**config.mk**
```make
export PLATFORM = ihp-sg13g2
export DESIGN_NAME = gs_shift_sequencer
export DESIGN_NICKNAME = d
export VERILOG_FILES = /design/src/rtl/litspin_gs_pkg.sv /design/src/rtl/sclk_phase_timer.sv /design/src/rtl/gs_shift_sequencer.sv
export SDC_FILE = /design/constraint.sdc
export NUM_CORES = 1
export LEC_CHECK = 0
export BUFFER_PORTS_ARGS = -buffer_cell sg13g2_buf_2
export CAP_MARGIN = 15
export CELL_PAD_IN_SITES_DETAIL_PLACEMENT = 2
export CELL_PAD_IN_SITES_GLOBAL_PLACEMENT = 2
export CORE_MARGIN = 20
export CORE_UTILIZATION = 35
export CTS_CLUSTER_DIAMETER = 200
export CTS_CLUSTER_SIZE = 6
export DETAILED_ROUTE_END_ITERATION = 10
export PLACE_DENSITY = 0.81
export SLEW_MARGIN = 10
export SYNTH_ARGS = -nofsm -noshare
export SYNTH_HDL_FRONTEND = slang
export SYNTH_SLANG_ARGS = --single-unit
```
**constraint.sdc**
```tcl
create_clock -name clk -period 1 [get_ports clk]
set_input_delay 0.1 -clock clk [delete_from_list [all_inputs] [get_ports clk]]
set_output_delay 0.1 -clock clk [all_outputs]
set_load 0.03 [all_outputs]
```
**src/rtl/litspin_gs_pkg.sv**
```systemverilog
// Shared grayscale-path types and default frame geometry.
// Holds the sequencer state encoding and a safe clog2 helper.
package litspin_gs_pkg;

   typedef enum logic [2:0] {
      IDLE     = 3'd0,
      SHIFT_HI = 3'd1,
      SHIFT_LO = 3'd2,
      LATCH    = 3'd3,
      DONE     = 3'd4
   } gs_state_e;

   localparam int GS_NB_BITS = 10;
   localparam int GS_NB_ROWS = 4;
   localparam int GS_WORDS   = GS_NB_BITS * GS_NB_ROWS;

   // clog2 that never yields a zero-width vector
   function automatic int clog2_min1(input int v);
      return ($clog2(v) < 1) ? 1 : $clog2(v);
   endfunction

endpackage

```
**src/rtl/sclk_phase_timer.sv**
```systemverilog
// Loadable down-counter timing one SCLK/LAT phase.
// Ports: clk, rst, load_i/load_val_i (phase length-1), expire_o.
module sclk_phase_timer
#(
   parameter int W = 1
) (
   input  logic         clk,
   input  logic         rst,
   input  logic         load_i,
   input  logic [W-1:0] load_val_i,
   output logic         expire_o
);

   logic [W-1:0] cnt_q, cnt_d;

   always_comb begin
      cnt_d = cnt_q;
      if (load_i)
         cnt_d = load_val_i;
      else if (cnt_q != '0)
         cnt_d = cnt_q - W'(1);
   end

   always_ff @(posedge clk) begin
      if (rst) cnt_q <= '0;
      else     cnt_q <= cnt_d;
   end

   // strobe during the last cycle of the phase
   assign expire_o = (cnt_q == '0);

endmodule

```
**src/rtl/gs_shift_sequencer.sv**
```systemverilog
// Grayscale shift/latch sequencer: one frame of SCLK words per angle.
// Ports: clk, rst, angle, FC_en, ovr_clr -> SCLK, LAT, busy, frame_done, overrun.
module gs_shift_sequencer
   import litspin_gs_pkg::*;
#(
   parameter int NB_ANGLES         = 128,
   parameter int NB_LEDS_PER_GROUP = 16,
   parameter int NB_BITS           = GS_NB_BITS,
   parameter int NB_ROWS           = GS_NB_ROWS,
   parameter int SCLK_HALF         = 2,
   parameter int LAT_CYCLES        = 2
) (
   input  logic                         clk,
   input  logic                         rst,
   input  logic [$clog2(NB_ANGLES)-1:0] angle,
   input  logic                         FC_en,
   input  logic                         ovr_clr,
   output logic                         SCLK,
   output logic                         LAT,
   output logic                         busy,
   output logic                         frame_done,
   output logic                         overrun
);

   localparam int PULSES = 3 * NB_LEDS_PER_GROUP;
   localparam int WORDS  = NB_BITS * NB_ROWS;
   localparam int PW     = clog2_min1(PULSES);
   localparam int WW     = clog2_min1(WORDS);
   localparam int TMAX   = (SCLK_HALF > LAT_CYCLES) ?
                           SCLK_HALF : LAT_CYCLES;
   localparam int TW     = clog2_min1(TMAX);

   localparam logic [PW-1:0] PULSE_LAST = PW'(PULSES - 1);
   localparam logic [WW-1:0] WORD_LAST  = WW'(WORDS - 1);
   localparam logic [TW-1:0] T_SCLK     = TW'(SCLK_HALF - 1);
   localparam logic [TW-1:0] T_LAT      = TW'(LAT_CYCLES - 1);

   logic [$clog2(NB_ANGLES)-1:0] angle_q;
   gs_state_e                    state_q, state_d;
   logic [PW-1:0]                pulse_q, pulse_d;
   logic [WW-1:0]                word_q, word_d;
   logic                         sclk_q, lat_q, busy_q;
   logic                         done_q, ovr_q;
   logic                         new_angle, busy_st;
   logic                         ovr_set, t_load, t_exp;
   logic [TW-1:0]                t_val;

   assign new_angle = (angle != angle_q);
   assign busy_st   = (state_q == SHIFT_HI) ||
                      (state_q == SHIFT_LO) ||
                      (state_q == LATCH);

   sclk_phase_timer #(
      .W (TW)
   ) u_timer (
      .clk        (clk),
      .rst        (rst),
      .load_i     (t_load),
      .load_val_i (t_val),
      .expire_o   (t_exp)
   );

   always_comb begin
      state_d = state_q;
      pulse_d = pulse_q;
      word_d  = word_q;
      ovr_set = 1'b0;
      t_load  = 1'b0;
      t_val   = T_SCLK;
      if (FC_en) begin
         state_d = IDLE;
         pulse_d = '0;
         word_d  = '0;
      end else if (new_angle && busy_st) begin
         // restart the frame for the new angle
         ovr_set = 1'b1;
         state_d = SHIFT_HI;
         pulse_d = '0;
         word_d  = '0;
         t_load  = 1'b1;
      end else begin
         unique case (state_q)
            IDLE: begin
               if (new_angle) begin
                  state_d = SHIFT_HI;
                  t_load  = 1'b1;
               end
            end
            SHIFT_HI: begin
               if (t_exp) begin
                  state_d = SHIFT_LO;
                  t_load  = 1'b1;
               end
            end
            SHIFT_LO: begin
               if (t_exp) begin
                  t_load = 1'b1;
                  if (pulse_q == PULSE_LAST) begin
                     pulse_d = '0;
                     state_d = LATCH;
                     t_val   = T_LAT;
                  end else begin
                     pulse_d = pulse_q + PW'(1);
                     state_d = SHIFT_HI;
                  end
               end
            end
            LATCH: begin
               if (t_exp) begin
                  if (word_q == WORD_LAST) begin
                     word_d  = '0;
                     state_d = DONE;
                  end else begin
                     word_d  = word_q + WW'(1);
                     state_d = SHIFT_HI;
                     t_load  = 1'b1;
                  end
               end
            end
            DONE: begin
               // back-to-back frame is not an overrun
               if (new_angle) begin
                  state_d = SHIFT_HI;
                  t_load  = 1'b1;
               end else begin
                  state_d = IDLE;
               end
            end
            default: state_d = IDLE;
         endcase
      end
   end

   always_ff @(posedge clk) begin
      // previous angle tracks even in reset
      angle_q <= angle;
      if (rst) begin
         state_q <= IDLE;
         pulse_q <= '0;
         word_q  <= '0;
         sclk_q  <= 1'b0;
         lat_q   <= 1'b0;
         busy_q  <= 1'b0;
         done_q  <= 1'b0;
         ovr_q   <= 1'b0;
      end else begin
         state_q <= state_d;
         pulse_q <= pulse_d;
         word_q  <= word_d;
         sclk_q  <= (state_d == SHIFT_HI);
         lat_q   <= (state_d == LATCH);
         busy_q  <= (state_d == SHIFT_HI) ||
                    (state_d == SHIFT_LO) ||
                    (state_d == LATCH);
         done_q  <= (state_d == DONE);
         if (ovr_set)      ovr_q <= 1'b1;
         else if (ovr_clr) ovr_q <= 1'b0;
      end
   end

   assign SCLK       = sclk_q;
   assign LAT        = lat_q;
   assign busy       = busy_q;
   assign frame_done = done_q;
   assign overrun    = ovr_q;

endmodule

```
**ihp-sg13g2_excerpts/config.mk**
```make
# From ihp-sg13g2/config.mk (excerpt)
# A value set with ?= is a default, which the design's own settings replace.
export DONT_USE_CELLS += \
sg13g2_lgcp_1 \
sg13g2_sighold \
sg13g2_slgcp_1 \
sg13g2_dfrbp_2
export MIN_ROUTING_LAYER    ?= Metal2
export MAX_ROUTING_LAYER    ?= Metal5
```
**ihp-sg13g2_excerpts/tech.lef**
```lef
# From ihp-sg13g2/lef/sg13g2_tech.lef (excerpt)
LAYER Metal2
  TYPE ROUTING ;
  DIRECTION VERTICAL ;
  PITCH 0.48 ;
  WIDTH 0.20 ;
END Metal2
LAYER Metal3
  TYPE ROUTING ;
  DIRECTION HORIZONTAL ;
  PITCH 0.42 ;
  WIDTH 0.20 ;
END Metal3
LAYER Metal4
  TYPE ROUTING ;
  DIRECTION VERTICAL ;
  PITCH 0.48 ;
  WIDTH 0.20 ;
END Metal4
LAYER Metal5
  TYPE ROUTING ;
  DIRECTION HORIZONTAL ;
  PITCH 0.42 ;
  WIDTH 0.20 ;
END Metal5
# From ihp-sg13g2/lef/sg13g2_stdcell.lef (excerpt)
SITE CoreSite
  CLASS CORE ;
  SIZE 0.48 BY 3.78 ;
END CoreSite
```
**ihp-sg13g2_excerpts/setRC.tcl**
```tcl
# From ihp-sg13g2/setRC.tcl (excerpt)
# kohm/um and pF/um, for estimates until the routed wires are extracted.
set_layer_rc -layer Metal2 -resistance 2.53519E-03 -capacitance 1.69121E-04
set_layer_rc -layer Metal3 -resistance 1.54329E-03 -capacitance 1.82832E-04
set_layer_rc -layer Metal4 -resistance 6.31424E-04 -capacitance 1.66454E-04
set_layer_rc -layer Metal5 -resistance 6.84051E-04 -capacitance 8.57431E-05
set_wire_rc -signal -resistance 2.07259E-03 -capacitance 1.73072E-04
set_wire_rc -clock -resistance 2.48603E-03 -capacitance 1.44812E-04
```
**ihp-sg13g2_excerpts/cells.lib**
```liberty
/* Excerpt of the cell library that the flow read, with its values unchanged. Cells: for some kinds
   of gate, the type with the most total area after synthesis of the first run. It also covers part
   of the worst setup path after layout of the first run. Delay tables are given for some arcs of
   that path, cut to the rows and columns near its slews and loads. Where several tables fit an
   arc's edges, the slowest sets its delay; tables that set no delay on this path are left out.
   Other cells, attributes and tables are omitted. */
/* ihp-sg13g2/lib/sg13g2_stdcell_typ_1p20V_25C.lib */
library (sg13g2_stdcell_typ_1p20V_25C) {
  delay_model : table_lookup;
  capacitive_load_unit (1,pf);
  leakage_power_unit : "1pW";
  time_unit : "1ns";
  voltage_unit : "1V";
  input_threshold_pct_fall : 50;
  input_threshold_pct_rise : 50;
  nom_temperature : 25;
  nom_voltage : 1.2;
  output_threshold_pct_fall : 50;
  output_threshold_pct_rise : 50;
  slew_lower_threshold_pct_fall : 20;
  slew_lower_threshold_pct_rise : 20;
  slew_upper_threshold_pct_fall : 80;
  slew_upper_threshold_pct_rise : 80;
  operating_conditions (sg13g2_stdcell_typ_1p20V_25C) {
    process : 1;
    temperature : 25;
    voltage : 1.2;
  }
  lu_table_template (TIMING_DELAY_7x7ds1) {
    variable_1 : input_net_transition;
    variable_2 : total_output_net_capacitance;
  }
  cell (sg13g2_a21oi_2) {
    area : 14.5152;
    pin (Y) {
      direction : "output";
      function : "!((A1*A2)+B1)";
      timing () {
        related_pin : "B1";
        timing_sense : negative_unate;
        timing_type : combinational;
        when : "(A1 * !A2)";
        cell_rise (TIMING_DELAY_7x7ds1) {
          index_1 ("0.0186, 0.0966");
          index_2 ("0.001, 0.0468");
          values ( \
            "0.0401992, 0.177198", \
            "0.0660543, 0.212434" \
          );
        }
      }
    }
    pin (A1) {
      direction : "input";
      capacitance : 0.00581304;
      rise_capacitance : 0.00575811;
      fall_capacitance : 0.00586796;
    }
    pin (A2) {
      direction : "input";
      capacitance : 0.00608028;
      rise_capacitance : 0.00617136;
      fall_capacitance : 0.0059892;
    }
    pin (B1) {
      direction : "input";
      capacitance : 0.00564011;
      rise_capacitance : 0.00578165;
      fall_capacitance : 0.00549856;
    }
  }
  cell (sg13g2_buf_4) {
    area : 14.5152;
    pin (X) {
      direction : "output";
      function : "A";
      timing () {
        related_pin : "A";
        timing_sense : positive_unate;
        timing_type : combinational;
        cell_fall (TIMING_DELAY_7x7ds1) {
          index_1 ("0.0186, 0.0966, 0.174");
          index_2 ("0.001, 0.0936, 0.156");
          values ( \
            "0.0624446, 0.126646, 0.162059", \
            "0.0998451, 0.165055, 0.200625", \
            "0.124525, 0.191821, 0.227359" \
          );
        }
      }
    }
    pin (A) {
      direction : "input";
      capacitance : 0.00370215;
      rise_capacitance : 0.0038592;
      fall_capacitance : 0.00354511;
    }
  }
  cell (sg13g2_dfrbpq_1) {
    area : 48.9888;
    cell_leakage_power : 510.516;
    pin (Q) {
      direction : "output";
      function : "IQ";
      timing () {
        related_pin : "CLK";
        timing_sense : non_unate;
        timing_type : rising_edge;
        cell_rise (TIMING_DELAY_7x7ds1) {
          index_1 ("0.0186, 0.0966, 0.174");
          index_2 ("0.001, 0.0234, 0.039");
          values ( \
            "0.156312, 0.221556, 0.264872", \
            "0.193883, 0.259702, 0.303134", \
            "0.219552, 0.28525, 0.328671" \
          );
        }
      }
    }
    pin (CLK) {
      direction : "input";
      capacitance : 0.00276968;
      rise_capacitance : 0.00296935;
      fall_capacitance : 0.00253673;
    }
    pin (D) {
      direction : "input";
      capacitance : 0.00141962;
      rise_capacitance : 0.00140953;
      fall_capacitance : 0.00142972;
    }
    pin (RESET_B) {
      direction : "input";
      capacitance : 0.00508666;
      rise_capacitance : 0.00509659;
      fall_capacitance : 0.00507838;
    }
    ff (IQ,IQN) {
      clear : "RESET_B'";
      clocked_on : "CLK";
      next_state : "D";
    }
  }
  cell (sg13g2_nand4_1) {
    area : 10.8864;
    pin (Y) {
      direction : "output";
      function : "!(A*B*C*D)";
      timing () {
        related_pin : "D";
        timing_sense : negative_unate;
        timing_type : combinational;
        cell_fall (TIMING_DELAY_7x7ds1) {
          index_1 ("0.0186, 0.0966");
          index_2 ("0.001, 0.0234");
          values ( \
            "0.0829563, 0.26089", \
            "0.108794, 0.289985" \
          );
        }
      }
    }
    pin (A) {
      direction : "input";
      capacitance : 0.00287103;
      rise_capacitance : 0.00290247;
      fall_capacitance : 0.00283958;
    }
    pin (B) {
      direction : "input";
      capacitance : 0.00301034;
      rise_capacitance : 0.00310698;
      fall_capacitance : 0.00291369;
    }
    pin (C) {
      direction : "input";
      capacitance : 0.00302907;
      rise_capacitance : 0.00313842;
      fall_capacitance : 0.00291972;
    }
    pin (D) {
      direction : "input";
      capacitance : 0.00299934;
      rise_capacitance : 0.00312127;
      fall_capacitance : 0.00287742;
    }
  }
  cell (sg13g2_nor2_1) {
    area : 7.2576;
    cell_leakage_power : 82.9235;
    pin (Y) {
      direction : "output";
      function : "!(A+B)";
    }
    pin (A) {
      direction : "input";
      capacitance : 0.00304068;
      rise_capacitance : 0.00301218;
      fall_capacitance : 0.00306918;
    }
    pin (B) {
      direction : "input";
      capacitance : 0.00291906;
      rise_capacitance : 0.00299277;
      fall_capacitance : 0.00284534;
    }
  }
  cell (sg13g2_o21ai_1) {
    area : 9.072;
    pin (Y) {
      direction : "output";
      function : "!((A1+A2)*B1)";
      timing () {
        related_pin : "A1";
        timing_sense : negative_unate;
        timing_type : combinational;
        cell_fall (TIMING_DELAY_7x7ds1) {
          index_1 ("0.0966, 0.174");
          index_2 ("0.001, 0.0234");
          values ( \
            "0.0732122, 0.176555", \
            "0.089886, 0.206298" \
          );
        }
      }
    }
    pin (A1) {
      direction : "input";
      capacitance : 0.00337155;
      rise_capacitance : 0.00346418;
      fall_capacitance : 0.00327892;
    }
    pin (A2) {
      direction : "input";
      capacitance : 0.0033406;
      rise_capacitance : 0.00352754;
      fall_capacitance : 0.00315366;
    }
    pin (B1) {
      direction : "input";
      capacitance : 0.00320963;
      rise_capacitance : 0.00329962;
      fall_capacitance : 0.00311964;
    }
  }
  cell (sg13g2_xnor2_1) {
    area : 14.5152;
    cell_leakage_power : 194.767;
    pin (Y) {
      direction : "output";
      function : "!(A^B)";
    }
    pin (A) {
      direction : "input";
      capacitance : 0.00562179;
      rise_capacitance : 0.00565498;
      fall_capacitance : 0.0055886;
    }
    pin (B) {
      direction : "input";
      capacitance : 0.00508831;
      rise_capacitance : 0.00510961;
      fall_capacitance : 0.00506701;
    }
  }
}
```
### Yosys cells after proc, flatten, opt, wreduce, memory -nomap -nowiden

Cells that the tools add are included.

| operators by class | value |
|---|---|
| add/subtract/negate cells | 3 |
| $mul | 0 |
| divide/modulo/power cells | 0 |
| magnitude comparators | 0 |
| equal/unequal tests | 11 |
| shift operators | 0 |
| multiplexer cells | 25 |
| bitwise gates (word level) | 1 |
| reductions and logical operators | 12 |

Operators by type and width:

| operator | number |
|---|---|
| 3-bit two-way mux | 7 |
| 3-bit one-hot mux with 5 select lines | 1 |
| 1-bit two-way mux | 13 |
| 6-bit by 1-bit adder with 6-bit output, second input constant | 2 |
| 3-bit by 2-bit == test with 1-bit output, second input constant | 4 |
| 6-bit == test, second input constant | 2 |
| 6-bit two-way mux | 2 |
| 7-bit != test | 1 |
| 3-bit by 1-bit == test with 1-bit output, second input constant | 2 |
| 3-bit == test, second input constant | 2 |
| 1-bit logical OR | 4 |
| 2-bit AND reduction | 2 |
| 2-bit OR reduction | 2 |
| 3-bit logical NOT | 1 |
| 1-bit one-hot mux with 3 select lines | 1 |
| 3-bit OR reduction | 1 |
| 2-bit two-way mux | 1 |
| 2-bit nonzero test | 1 |
| 1-bit logical AND | 1 |
| 1-bit inverter | 1 |
| 1-bit subtractor, second input constant | 1 |

| word-level totals | value |
|---|---|
| register bits after elaboration | 28 |
| bits in latches | 0 |
| bits in writable memories | 0 |
| bits in read-only memories | 0 |
| memories kept | 0 |

### Logic depth before layout (Yosys ltp)

Gate-level depths: netlist of the first run.

| logic depth | value |
|---|---|
| depth after elaboration | 9 |
| depth in mapped cells | 6 |

### By module

Synthesis of the first run repeated with hierarchy kept, for this count alone.

| second synthesis, totals | value |
|---|---|
| cell total of the unflattened synthesis | 137 |
| area total of the unflattened synthesis | 2,404.0 um2 |

By module, submodules not included:

| module | times used | cells each | area an instance (um2) | seq. area each (um2) |
|---|---|---|---|---|
| gs_shift_sequencer | 1 | 132 | 2,322.4 | 1,273.7 |
| sclk_phase_timer | 1 | 5 | 81.6 | 49.0 |

### Least setup slack after synthesis of the first run

OpenSTA, ideal clock, no wires.

| timing | value |
|---|---|
| path kind | register to register |
| start point | reg state_q[2] |
| end point | reg pulse_q[5] |
| arrival time | 0.965 ns |
| data required time | 0.879 ns |
| setup slack | -0.086 ns |
| cell stages (with the launch flop) | 6 |
| buffers on the path | 0 |
| period minus slack after synthesis | 1.086 ns |
| path through | dfrbpq_1 -> nand2b_1 -> nor4_1 -> nand2_1 -> mux2_1 -> nor2b_1 |

| on the way | value |
|---|---|
| word-level cells in the longest chain between the ends | 5 |

RTL lines:

| item | line | source |
|---|---|---|
| from (decl) | gs_shift_sequencer.sv:39 | `gs_state_e state_q, state_d;` |
| from (signal assigned) | gs_shift_sequencer.sv:147 | `state_q <= state_d;` |
| 3-bit by 1-bit == test with 1-bit output or 3-bit by 2-bit == test with 1-bit output (tied branches) | gs_shift_sequencer.sv:49, gs_shift_sequencer.sv:50, gs_shift_sequencer.sv:82 |  |
| 1-bit logical OR | gs_shift_sequencer.sv:49 | `assign busy_st = (state_q == SHIFT_HI) \|\|` |
| 1-bit logical OR | gs_shift_sequencer.sv:50 | `(state_q == SHIFT_LO) \|\|` |
| 1-bit logical AND | gs_shift_sequencer.sv:74 | `end else if (new_angle && busy_st) begin` |
| 3-bit OR reduction (no line) | - |  |
| to (signal assigned) | gs_shift_sequencer.sv:148 | `pulse_q <= pulse_d;` |
| to (decl) | gs_shift_sequencer.sv:40 | `logic [PW-1:0] pulse_q, pulse_d;` |

Several ways; a longest one is shown, not always the timed one.
A chain may end at the register's enable or synchronous reset.

### Worst setup path after layout of the first run

| timing | value |
|---|---|
| start point | reg angle_q[1] |
| end point | reg word_q[3] |

| on the way | value |
|---|---|
| word-level cells in the longest chain between the ends | 3 |

RTL lines:

| item | line | source |
|---|---|---|
| from (decl) | gs_shift_sequencer.sv:38 | `logic [$clog2(NB_ANGLES)-1:0] angle_q;` |
| from (signal assigned) | gs_shift_sequencer.sv:136 | `angle_q <= angle;` |
| 7-bit != test | gs_shift_sequencer.sv:48 | `assign new_angle = (angle != angle_q);` |
| 1-bit logical AND | gs_shift_sequencer.sv:74 |  |
| 3-bit OR reduction (no line) | - |  |
| to (signal assigned) | gs_shift_sequencer.sv:149 | `word_q <= word_d;` |
| to (decl) | gs_shift_sequencer.sv:41 | `logic [WW-1:0] word_q, word_d;` |

Every way passes these cells.

### Cells and area after synthesis of the first run, for the excerpt's cell types

Cells by type:

| library cell | number | total area (um2) |
|---|---|---|
| dfrbpq_1 | 27 | 1,322.7 |
| xnor2_1 | 10 | 145.2 |
| nor2_1 | 12 | 87.1 |
| o21ai_1 | 6 | 54.4 |
| nand4_1 | 4 | 43.5 |
| buf_4 | 2 | 29.0 |
| other types (21) | 63 | 644.1 |
| all cells | 124 | 2,326.1 |

### Cell delays on the worst setup path of the routed design of the first run

Extracted parasitics: loads include the wires, and delays are computed at the effective capacitance, not at the whole load.

| start of the path | value |
|---|---|
| path kind | register to register |
| clock arrival at the launching flip-flop | 0.2024 ns |

Arc by arc:

| library cell | timing arc | edge in and out | wire delay to the input (ns) | input slew (ns) | load (pF) | cell delay (ns) | output arrival (ns) |
|---|---|---|---|---|---|---|---|
| dfrbpq_1 | CLK->Q | rise->rise | 0.0000 | 0.0577 | 0.0096 | 0.2001 | 0.4025 |
| xnor2_1 | B->Y | rise->rise | 0.0002 | 0.0484 | 0.0056 | 0.0943 | 0.4969 |
| nand4_1 | D->Y | rise->fall | 0.0001 | 0.0781 | 0.0124 | 0.1941 | 0.6911 |
| nor2_2 | B->Y | fall->rise | 0.0001 | 0.1693 | 0.0208 | 0.1483 | 0.8395 |
| o21ai_1 | A1->Y | rise->fall | 0.0004 | 0.1267 | 0.0219 | 0.1803 | 1.0202 |
| buf_4 | A->X | fall->fall | 0.0006 | 0.1619 | 0.0466 | 0.1529 | 1.1737 |
| a21oi_2 | B1->Y | fall->rise | 0.0008 | 0.0528 | 0.0058 | 0.0664 | 1.2409 |

| end of the path | value |
|---|---|
| arrival time | 1.2410 ns |
| data required time | 1.0805 ns |
| setup slack | -0.1604 ns |

==> impl_metrics.json, run 1 <==
{
  "ir_worst_vdd_v": 0.00592,
  "cts_tree": "built",
  "fin_util_pct": 53.6,
  "gp_congestion": 0.453,
  "wl_um": 5880,
  "path_depth": 6,
  "cp_cell_sequence": "xnor2_1 > nand4_1 > nor2_2 > o21ai_1 > buf_4 > a21oi_2",
  "post-place-ws_ps": -77.0,
  "cts.sinks": 27,
  "switching_share_pct": 16.5,
  "fin_crit_sh_pct": 116,
  "clock_latency_ps": 200,
  "internal_power_uw": 1760,
  "synth_area_sq_um": 2330,
  "cp_num_buf_inv": 1,
  "drc": 0,
  "track_usage_pct": 5.32,
  "fmax_ghz": 0.862,
  "arrival_ps": 1240,
  "ys_warn_count": 1,
  "grt_pass1_wl_um": 8340,
  "grt_max_degree": 9,
  "initial_core_util_pct": 37.9,
  "setup-tns-final_ps": -2160,
  "rsz0062_at_grt": "true",
  "clockBufferDepth": 2,
  "critPathCaptureType": "flop",
  "power_frac_seq_pct": 70.2,
  "final_cell_mix": "buf_1 (30), tiehi (27), dfrbpq_1 (23)",
  "dieArea_sq_um": 14800,
  "slew-limit-headroom_pct": 90.0,
  "die-width_um": 122,
  "cp.required_ps": 1080,
  "p_switching_uw": 350,
  "fanout_violations": 0,
  "netlist.area_leader.share_pct": 56.9,
  "worstReg2RegEnd": "word_q[3]$_SDFFE_PP0P_",
  "r2r-start": "angle_q[1]$_DFF_P_",
  "drv_cap": 0,
  "overflow": 0,
  "antenna_cells": 0,
  "ys_ff_latch": 27,
  "r2r_slack_ps": -160,
  "clkTransAtPathRegs_ps": 60,
  "routedWlPerCell_um": 27.2,
  "hold_start": "rst",
  "skew_ps": 10.3,
  "cts_max_level": 2,
  "dr.pass1.iters": 4,
  "rows": 20,
  "holdPathStages": 2,
  "grt_pass1_vias": 1258,
  "yosysTopAreaCell": "dfrbpq_1",
  "via_count": 1169,
  "synthCells": 124,
  "root_buffer": "buf_4",
  "coreArea_sq_um": 6130,
  "avgSynthCellArea_sq_um": 18.8,
  "max_stage_delay_ps": 200,
  "viasPerCell": 5.41,
  "yosysSeqAreaShare_pct": 56.9,
  "leakagePower_uw": 0.191,
  "power_uw": 2110,
  "postRouteAntennaNets": 0,
  "port_buffers": 15,
  "path_class": "reg2reg",
  "worst_pin_slew_ps": 250,
  "antenna_found_initial": 0,
  "violations": "setup timing",
  "status": "finished with violations",
  "boundaryPins": 16,
  "synth_area_leaders": "dfrbpq_1 (57%), xnor2_1 (6.2%), nor2_1 (3.7%)",
  "first_iter_violations": 68,
  "dp_hpwl_um": 3490,
  "reg2reg_depth": 6,
  "setup_viol": 18,
  "synth.distinct_cells": 27,
  "nets": 226,
  "tapcell.inserted": 0,
  "crit_end": "word_q[3]$_SDFFE_PP0P_",
  "fin_crit_ps": 1160,
  "numCtsBuffers": 5,
  "crit_path_start": "angle_q[1]$_DFF_P_",
  "synth_ff_type": "dfrbpq_1",
  "crit_fanout": 6,
  "syn2layout_area_growth_pct": 41.3,
  "p_per_area_nw_per_um2": 642,
  "power.share.clock_pct": 22.0,
  "slew_viol_final": 0,
  "hold_class": "in2reg",
  "drive_gt1_share_pct": 28.2,
  "path_delay_family": "simple AND/OR/NAND/NOR gates",
  "final_common_cell": "buf_1",
  "fin_ws_ps": -160,
  "finalHoldViolations": 0,
  "slowest_stage": "dfrbpq_1",
  "cp-start-kind": "flop",
  "die_y_um": 122,
  "combinationalPowerShare_pct": 7.8
}
-- worst register-to-register path, stage delays in order (launching register included) --
cell and delay [ps]:
dfrbpq_1 200, xnor2_1 90, nand4_1 190, nor2_2 150
o21ai_1 180, buf_4 150, a21oi_2 70
-- area by class of cell --
type / instances / area [sq um]
Clock buffer: 7 / 87.1
Inverter: 1 / 5.44
Fill cell: 382 / 2840
Multi-Input combinational cell: 93 / 1090
Timing Repair Buffer: 60 / 575
Clock inverter: 1 / 5.44
Sequential cell: 27 / 1330
Tie cell: 27 / 196
-- per-stage QoR --
| step | area [sq um] | std cells | hold slack, ps |
|---|---|---|---|
| floorplan | 2530 | 150 | 132 |
| CTS | 3140 | 211 | 18.2 |
| global placement | 2800 | 184 | 202 |
| global route | 3290 | 216 | 7.72 |
| finish | 3290 | 216 | 18.5 |
| detailed placement | 2800 | 184 | 205 |
-- how the worst min path moves through the flow --
| stage | slack (ps) | to |
|---|---|---|
| global placement | 200 | angle_q[2]$_DFF_P_ |
| detailed placement | 210 | angle_q[1]$_DFF_P_ |
| floorplan | 130 | angle_q[0]$_DFF_P_ |
| global route | 8 | overrun$_SDFFE_PP0P_ |
| CTS | 20 | overrun$_SDFFE_PP0P_ |
| finish | 20 | overrun$_SDFFE_PP0P_ |
-- kinds of logic after synthesis --
kind of cell              Yosys count  share of synthesized area (%)
xor gates and xnor gates           15                           9.36
other                               1                          0.312
muxes                               3                           2.42
buffers and inverters               3                           1.48
and+or+nand+nor                    60                           23.6
AOI/OAI and AO/OA                  15                           6.01
DFF                                27                           56.9
-- timing repair --
action | 4_1_cts | 5_1_grt
setup buffers | 12 | 8
pin swaps | 11 | 13
hold endpoints to repair | 7 | 0
endpoints found under the setup margin | 15 | 20
gates resized for setup | 10 | 22
hold buffers | 7 | 0
-- sequential cells by signal, indices dropped and copies added, names as in the netlist --
name,count
state_q,3
angle_q,7
LAT,1
SCLK,1
word_q,6
pulse_q,6
busy,1
u_timer.cnt_q,1
overrun,1
-- routing by layer --
layer / GRT usage (%) / vias up / routed length, um
Metal1: - / 600 / -
Metal2: 15.0 / 551 / 3560
Metal3: 6.80 / 18 / 2090
Metal4: 0.623 / 0 / 224
Metal5: 0 / - / 0
-- cell usage after synthesis (2+ instances only) --
cell type,count
nor2b_1,7
nand4_1,4
nand3_1,6
a21oi_1,8
dfrbpq_1,27
buf_4,2
or2_1,2
nor4_1,3
o21ai_1,6
nor3_1,2
nand2b_1,6
mux2_1,2
or3_1,2
nand2_1,9
nor2_1,12
nor2_2,2
xnor2_1,10
xor2_1,5
-- power by group through the flow --
stage / registers, uW / clock network, uW / logic, uW
after global routing: 1480 / 525 / 178
final: 1480 / 465 / 164
after detailed placement: 1500 / 0 / 112
after CTS: 1480 / 479 / 138
after global placement: 1500 / 0 / 106
after floorplan: 1510 / 0 / 62.4
(Power assumes the default switching activity.)
==> run 2, diff against run 1 <==
GPL_TIMING_DRIVEN = 0   (was not set)
SKIP_CTS_REPAIR_TIMING = 1   (was not set)
==> impl_metrics.json, run 2 (synthesis gave the netlist of run 1 again) <==
{
  "fill_cells": 383,
  "clkTransAtPathRegs_ps": 50,
  "critPathMostFrequentCell": "nor2_2",
  "syn2layout_area_growth_pct": 38.6,
  "dieArea_sq_um": 14800,
  "track_usage_pct": 4.02,
  "internal_power_uw": 1770,
  "skew_ps": 5.56,
  "power_frac_seq_pct": 70.5,
  "routedWlPerCell_um": 24.4,
  "final_common_cell": "tiehi",
  "rows": 20,
  "fin_ws_ps": -179,
  "gp_congestion": 0.453,
  "crit_fanout": 8,
  "p_per_area_nw_per_um2": 653,
  "regMostFlops": "angle_q",
  "layout.cells.non_filler": 208,
  "antenna_cells": 0,
  "cts_tree": "built",
  "antenna_found_initial": 0,
  "arrival_ps": 1270,
  "die_y_um": 122,
  "ir_worst_vdd_v": 0.00333,
  "clock_latency_ps": 200,
  "combinationalPowerShare_pct": 7.9,
  "grt_max_degree": 9,
  "clockBufferDepth": 2,
  "dp.cells": 167,
  "postRouteAntennaNets": 0,
  "boundaryPins": 16,
  "p_switching_uw": 334,
  "numCtsBuffers": 5,
  "path_delay_family": "simple AND/OR/NAND/NOR gates",
  "dp_hpwl_um": 3250,
  "largest_registers": "angle_q x7, pulse_q x6, word_q x6",
  "cp_num_buf_inv": 3,
  "path_class": "reg2reg",
  "slew_viol_final": 0,
  "critPathCaptureType": "flop",
  "finalHoldViolations": 0,
  "setup_viol": 18,
  "fmax_ghz": 0.848,
  "switching_share_pct": 15.9,
  "cts.sinks": 27,
  "drive_gt1_share_pct": 25.5,
  "violations": "setup timing",
  "cp.required_ps": 1090,
  "port_buffers": 15,
  "multi_input_area_sq_um": 1040,
  "viasPerCell": 5.27,
  "worst_pin_slew_ps": 243,
  "cp_cell_sequence": "xnor2_1 > nand4_1 > nor2_2 > o21ai_1 > buf_2 > buf_8 > buf_16 > nor2_2",
  "fin_crit_sh_pct": 118,
  "status": "finished with violations",
  "hold_class": "in2reg",
  "grt_pass1_wl_um": 6340,
  "fin_crit_ps": 1180,
  "max_stage_delay_ps": 200,
  "drv_cap": 0,
  "initial_core_util_pct": 37.9,
  "slowest_stage": "dfrbpq_1",
  "grt_pass1_vias": 1025,
  "placed_cell_area_sq_um": 2680,
  "final_cell_mix": "tiehi (27), buf_1 (24), dfrbpq_1 (22)",
  "tapcell.inserted": 0,
  "largest_register_ffs": 7,
  "die-width_um": 122,
  "via_count": 1097,
  "first_iter_violations": 60,
  "cts_max_level": 2,
  "slew-limit-headroom_pct": 90.3,
  "power_uw": 2110,
  "seq_area_sq_um": 1330,
  "drc": 0,
  "dr.pass1.iters": 4,
  "rsz0062_at_grt": "true",
  "coreArea_sq_um": 6130,
  "fin_area_sq_um": 3220,
  "cp-start-kind": "flop",
  "fanout_violations": 0,
  "wl_um": 5080,
  "root_buffer": "buf_4",
  "leakagePower_uw": 0.196,
  "power.share.clock_pct": 21.6,
  "overflow": 0,
  "nets": 218
}
==> run 2: cell types whose count changed in the layout (fill, tap and decap cells not counted), moves of 2 or more <==
cell and change:
buf_1 -6, nor4_2 -2, nor4_1 +2, a21oi_2 -4, buf_8 +2, buf_4 -3, a21oi_1 +4, buf_2 -2
==> run 2: routing by layer <==
layer	vias up	global-route usage, %	wire [um]
Metal4	0	0	28
Metal5	-	0	0
Metal3	10	5.76	1870
Metal2	503	11.0	3180
Metal1	584	-	-
==> run 2: cell type report <==
type	instances	area share (%)
timing repair buffer	51	16.7
clock buffer	7	2.70
inverter	1	0.169
buffer	1	0.732
clock inverter	1	0.169
tie	27	6.08
multi-input combinational	93	32.1
sequential	27	41.3
==> run 2: final timing paths <==
| check | startpoint | endpoint | slack (ps) | cells past startpoint |
|---|---|---|---|---|
| max | angle_q[2]$_DFF_P_ | pulse_q[0]$_SDFFE_PP0P_ | -180 | 8 |
| min | rst | overrun$_SDFFE_PP0P_ | 20 | 2 |
| max reg2reg | angle_q[2]$_DFF_P_ | pulse_q[0]$_SDFFE_PP0P_ | -180 | 8 |
| min reg2reg | overrun$_SDFFE_PP0P_ | overrun$_SDFFE_PP0P_ | 310 | 2 |
==> run 2: through the flow <==
| stage | worst slack (ps) | setup TNS, ps | hold slack [ps] | util, % |
|---|---|---|---|---|
| after CTS | -555 | -6280 | -13.4 | 45.2 |
| after floorplan | 4.61 | 0 | 132 | - |
| after detailed placement | -545 | -6040 | 204 | 43.7 |
| final | -179 | -2310 | 22.5 | 52.6 |
| after global placement | -239 | -2800 | 202 | 43.4 |
| after global routing | -275 | -3960 | 15.6 | 52.6 |
==> run 2: power groups by stage <==
stage,Combinational (uW),Sequential [uW],Clock (uW)
floorplan,62.4,1510,0
global placement,100,1500,0
detailed placement,106,1500,0
CTS,106,1480,465
global route,181,1480,514
finish,165,1480,455
==> run 3, diff against run 2 <==
ABC_AREA = 1   (was not set)
CORE_UTILIZATION = 34   (was 35)
==> impl_metrics.json, run 3 <==
{
  "setup_viol": 14,
  "clockBufferDepth": 2,
  "syn2layout_area_growth_pct": 34.9,
  "p_per_area_nw_per_um2": 661,
  "grt_max_degree": 9,
  "avgSynthCellArea_sq_um": 17.2,
  "drt-metal2-wl_um": 3220,
  "port_buffers": 15,
  "ys_warn_count": 1,
  "drive_gt1_share_pct": 28.6,
  "antenna_found_initial": 0,
  "coreArea_sq_um": 6550,
  "fin_ws_ps": -73.3,
  "cts_tree": "built",
  "rsz0062_at_grt": "true",
  "boundaryPins": 16,
  "dp_hpwl_um": 3190,
  "dr_wl_metal4_um": 60,
  "tapcell.inserted": 0,
  "clkTransAtPathRegs_ps": 50,
  "cts.sinks": 27,
  "violations": "setup timing",
  "cp.required_ps": 1070,
  "synthCells": 136,
  "fin_crit_ps": 1070,
  "gp_congestion": 0.490,
  "wl_metal3_um": 1690,
  "largest_register_ffs": 7,
  "overflow": 0,
  "ir_worst_vdd_v": 0.00616,
  "synth_area_sq_um": 2340,
  "slew_viol_final": 0,
  "status": "finished with violations",
  "leakagePower_uw": 0.222,
  "nets": 223,
  "synthTopCellsByCount": "dfrbpq_1 (27), nor2_1 (16), nand2_1 (15)",
  "fanout_violations": 0,
  "wl_um": 4980,
  "antenna_cells": 0,
  "drc": 0,
  "routedWlPerCell_um": 23.4,
  "grt_pass1_vias": 1082,
  "arrival_ps": 1150,
  "die-width_um": 123,
  "final_cell_mix": "tiehi (27), dfrbpq_1 (23), buf_1 (20)",
  "synth_area_leaders": "dfrbpq_1 (57%), nor2_1 (5.0%), xnor2_1 (5.0%)",
  "initial_core_util_pct": 35.6,
  "grt_pass1_wl_um": 6440,
  "synth.distinct_cells": 26,
  "slew-limit-headroom_pct": 91.4,
  "yosysTopAreaCell": "dfrbpq_1",
  "crit_fanout": 8,
  "regMostFlops": "angle_q",
  "worst_pin_slew_ps": 215,
  "cts_max_level": 2,
  "yosysSeqAreaShare_pct": 56.6,
  "rows": 21,
  "final_common_cell": "tiehi",
  "skew_ps": 3.54,
  "placed_cell_area_sq_um": 2670,
  "postRouteAntennaNets": 0,
  "netlist.area_leader.share_pct": 56.6,
  "first_iter_violations": 61,
  "die_y_um": 123,
  "fin_crit_sh_pct": 107,
  "clock_latency_ps": 200,
  "fmax_ghz": 0.932,
  "drv_cap": 0,
  "hold_class": "in2reg",
  "fill_cells": 433,
  "dr.pass1.iters": 4,
  "viasPerCell": 5.09,
  "synth_ff_type": "dfrbpq_1",
  "critPathCaptureType": "flop",
  "fin_area_sq_um": 3150,
  "ys_ff_latch": 27,
  "largest_registers": "angle_q x7, pulse_q x6, word_q x6",
  "dieArea_sq_um": 15100,
  "track_usage_pct": 3.83,
  "whs_ps": 101,
  "root_buffer": "buf_4",
  "synthMostInstantiatedCell": "dfrbpq_1",
  "via_count": 1084,
  "path_class": "reg2reg",
  "finalHoldViolations": 0,
  "cp-start-kind": "flop",
  "numCtsBuffers": 5
}
[run 3: changes by cell type in the layout (fill, tap and decap cells not counted), sizes merged, moves of 4 or more]
cell and delta:
xor2 -4, inv +14, nand2 +9, o21ai -4, buf -8, nand4 -4, nor3 +12
[run 3: per-stage QoR]
stage / instances / TNS, ps / utilization, % / total power, uW / worst slack (ps)
floorplan: 162 / -16.8 / - / 1570 / -12.9
global placement: 177 / -867 / 40.6 / 1600 / -77.2
detailed placement: 178 / -2920 / 40.7 / 1610 / -298
CTS: 186 / -3300 / 42.1 / 2060 / -321
global route: 213 / -2290 / 48.1 / 2170 / -174
finish: 213 / -616 / 48.1 / 2080 / -73.3
[run 3: routing by layer]
metal	share of wire, %	global-route usage (%)	up-vias
Metal1	-	-	587
Metal2	65	10.6	484
Metal3	34	5.40	11
Metal4	1.2	0	2
Metal5	0.12	0	-
[run 3: worst paths after layout]
| check | start | to | slack, ps | depth (start not counted) |
|---|---|---|---|---|
| setup / recovery | state_q[0]$_SDFF_PP0_ | pulse_q[4]$_SDFFE_PP0P_ | -70 | 8 |
| hold / removal | ovr_clr | overrun$_SDFFE_PP0P_ | 100 | 3 |
| setup reg to reg | state_q[0]$_SDFF_PP0_ | pulse_q[4]$_SDFFE_PP0P_ | -70 | 8 |
| hold reg to reg | pulse_q[5]$_SDFFE_PP0P_ | pulse_q[5]$_SDFFE_PP0P_ | 310 | 2 |
[run 3: cells by family (layout without fill, tap and decap cells)]
group | Yosys count | count (layout) | synth area share [%]
buf+inv | 16 | 67 | 4.43
flops | 27 | 27 | 56.6
xor+xnor | 9 | 9 | 5.59
other cells | 1 | 27 | 0.311
compound gates | 12 | 12 | 5.36
simple gates | 71 | 71 | 27.7
[run 3: worst max-delay path, cell delays in order (launching register included)]
cell	delay, ps
dfrbpq_1	210
inv_1	120
nor2_2	70
nand2b_1	110
nand2_2	80
nand2_2	70
buf_4	100
buf_8	90
nor3_2	90
[run 3: cell type report]
type                            count  area, sq um  area share, %
Sequential cell                    27         1330           42.2
Multi-Input combinational cell     92          982           31.2
Timing Repair Buffer               43          443           14.1
Tie cell                           27          196           6.22
Inverter                           15         92.5           2.94
Clock buffer                        7         87.1           2.76
Buffer                              1         14.5          0.461
Clock inverter                      1         5.44          0.173
[run 3: power breakdown]
group | internal, uW | switching, uW
Clock | 211 | 239
Combinational | 67.3 | 79.4
Sequential | 1480 | 9.30
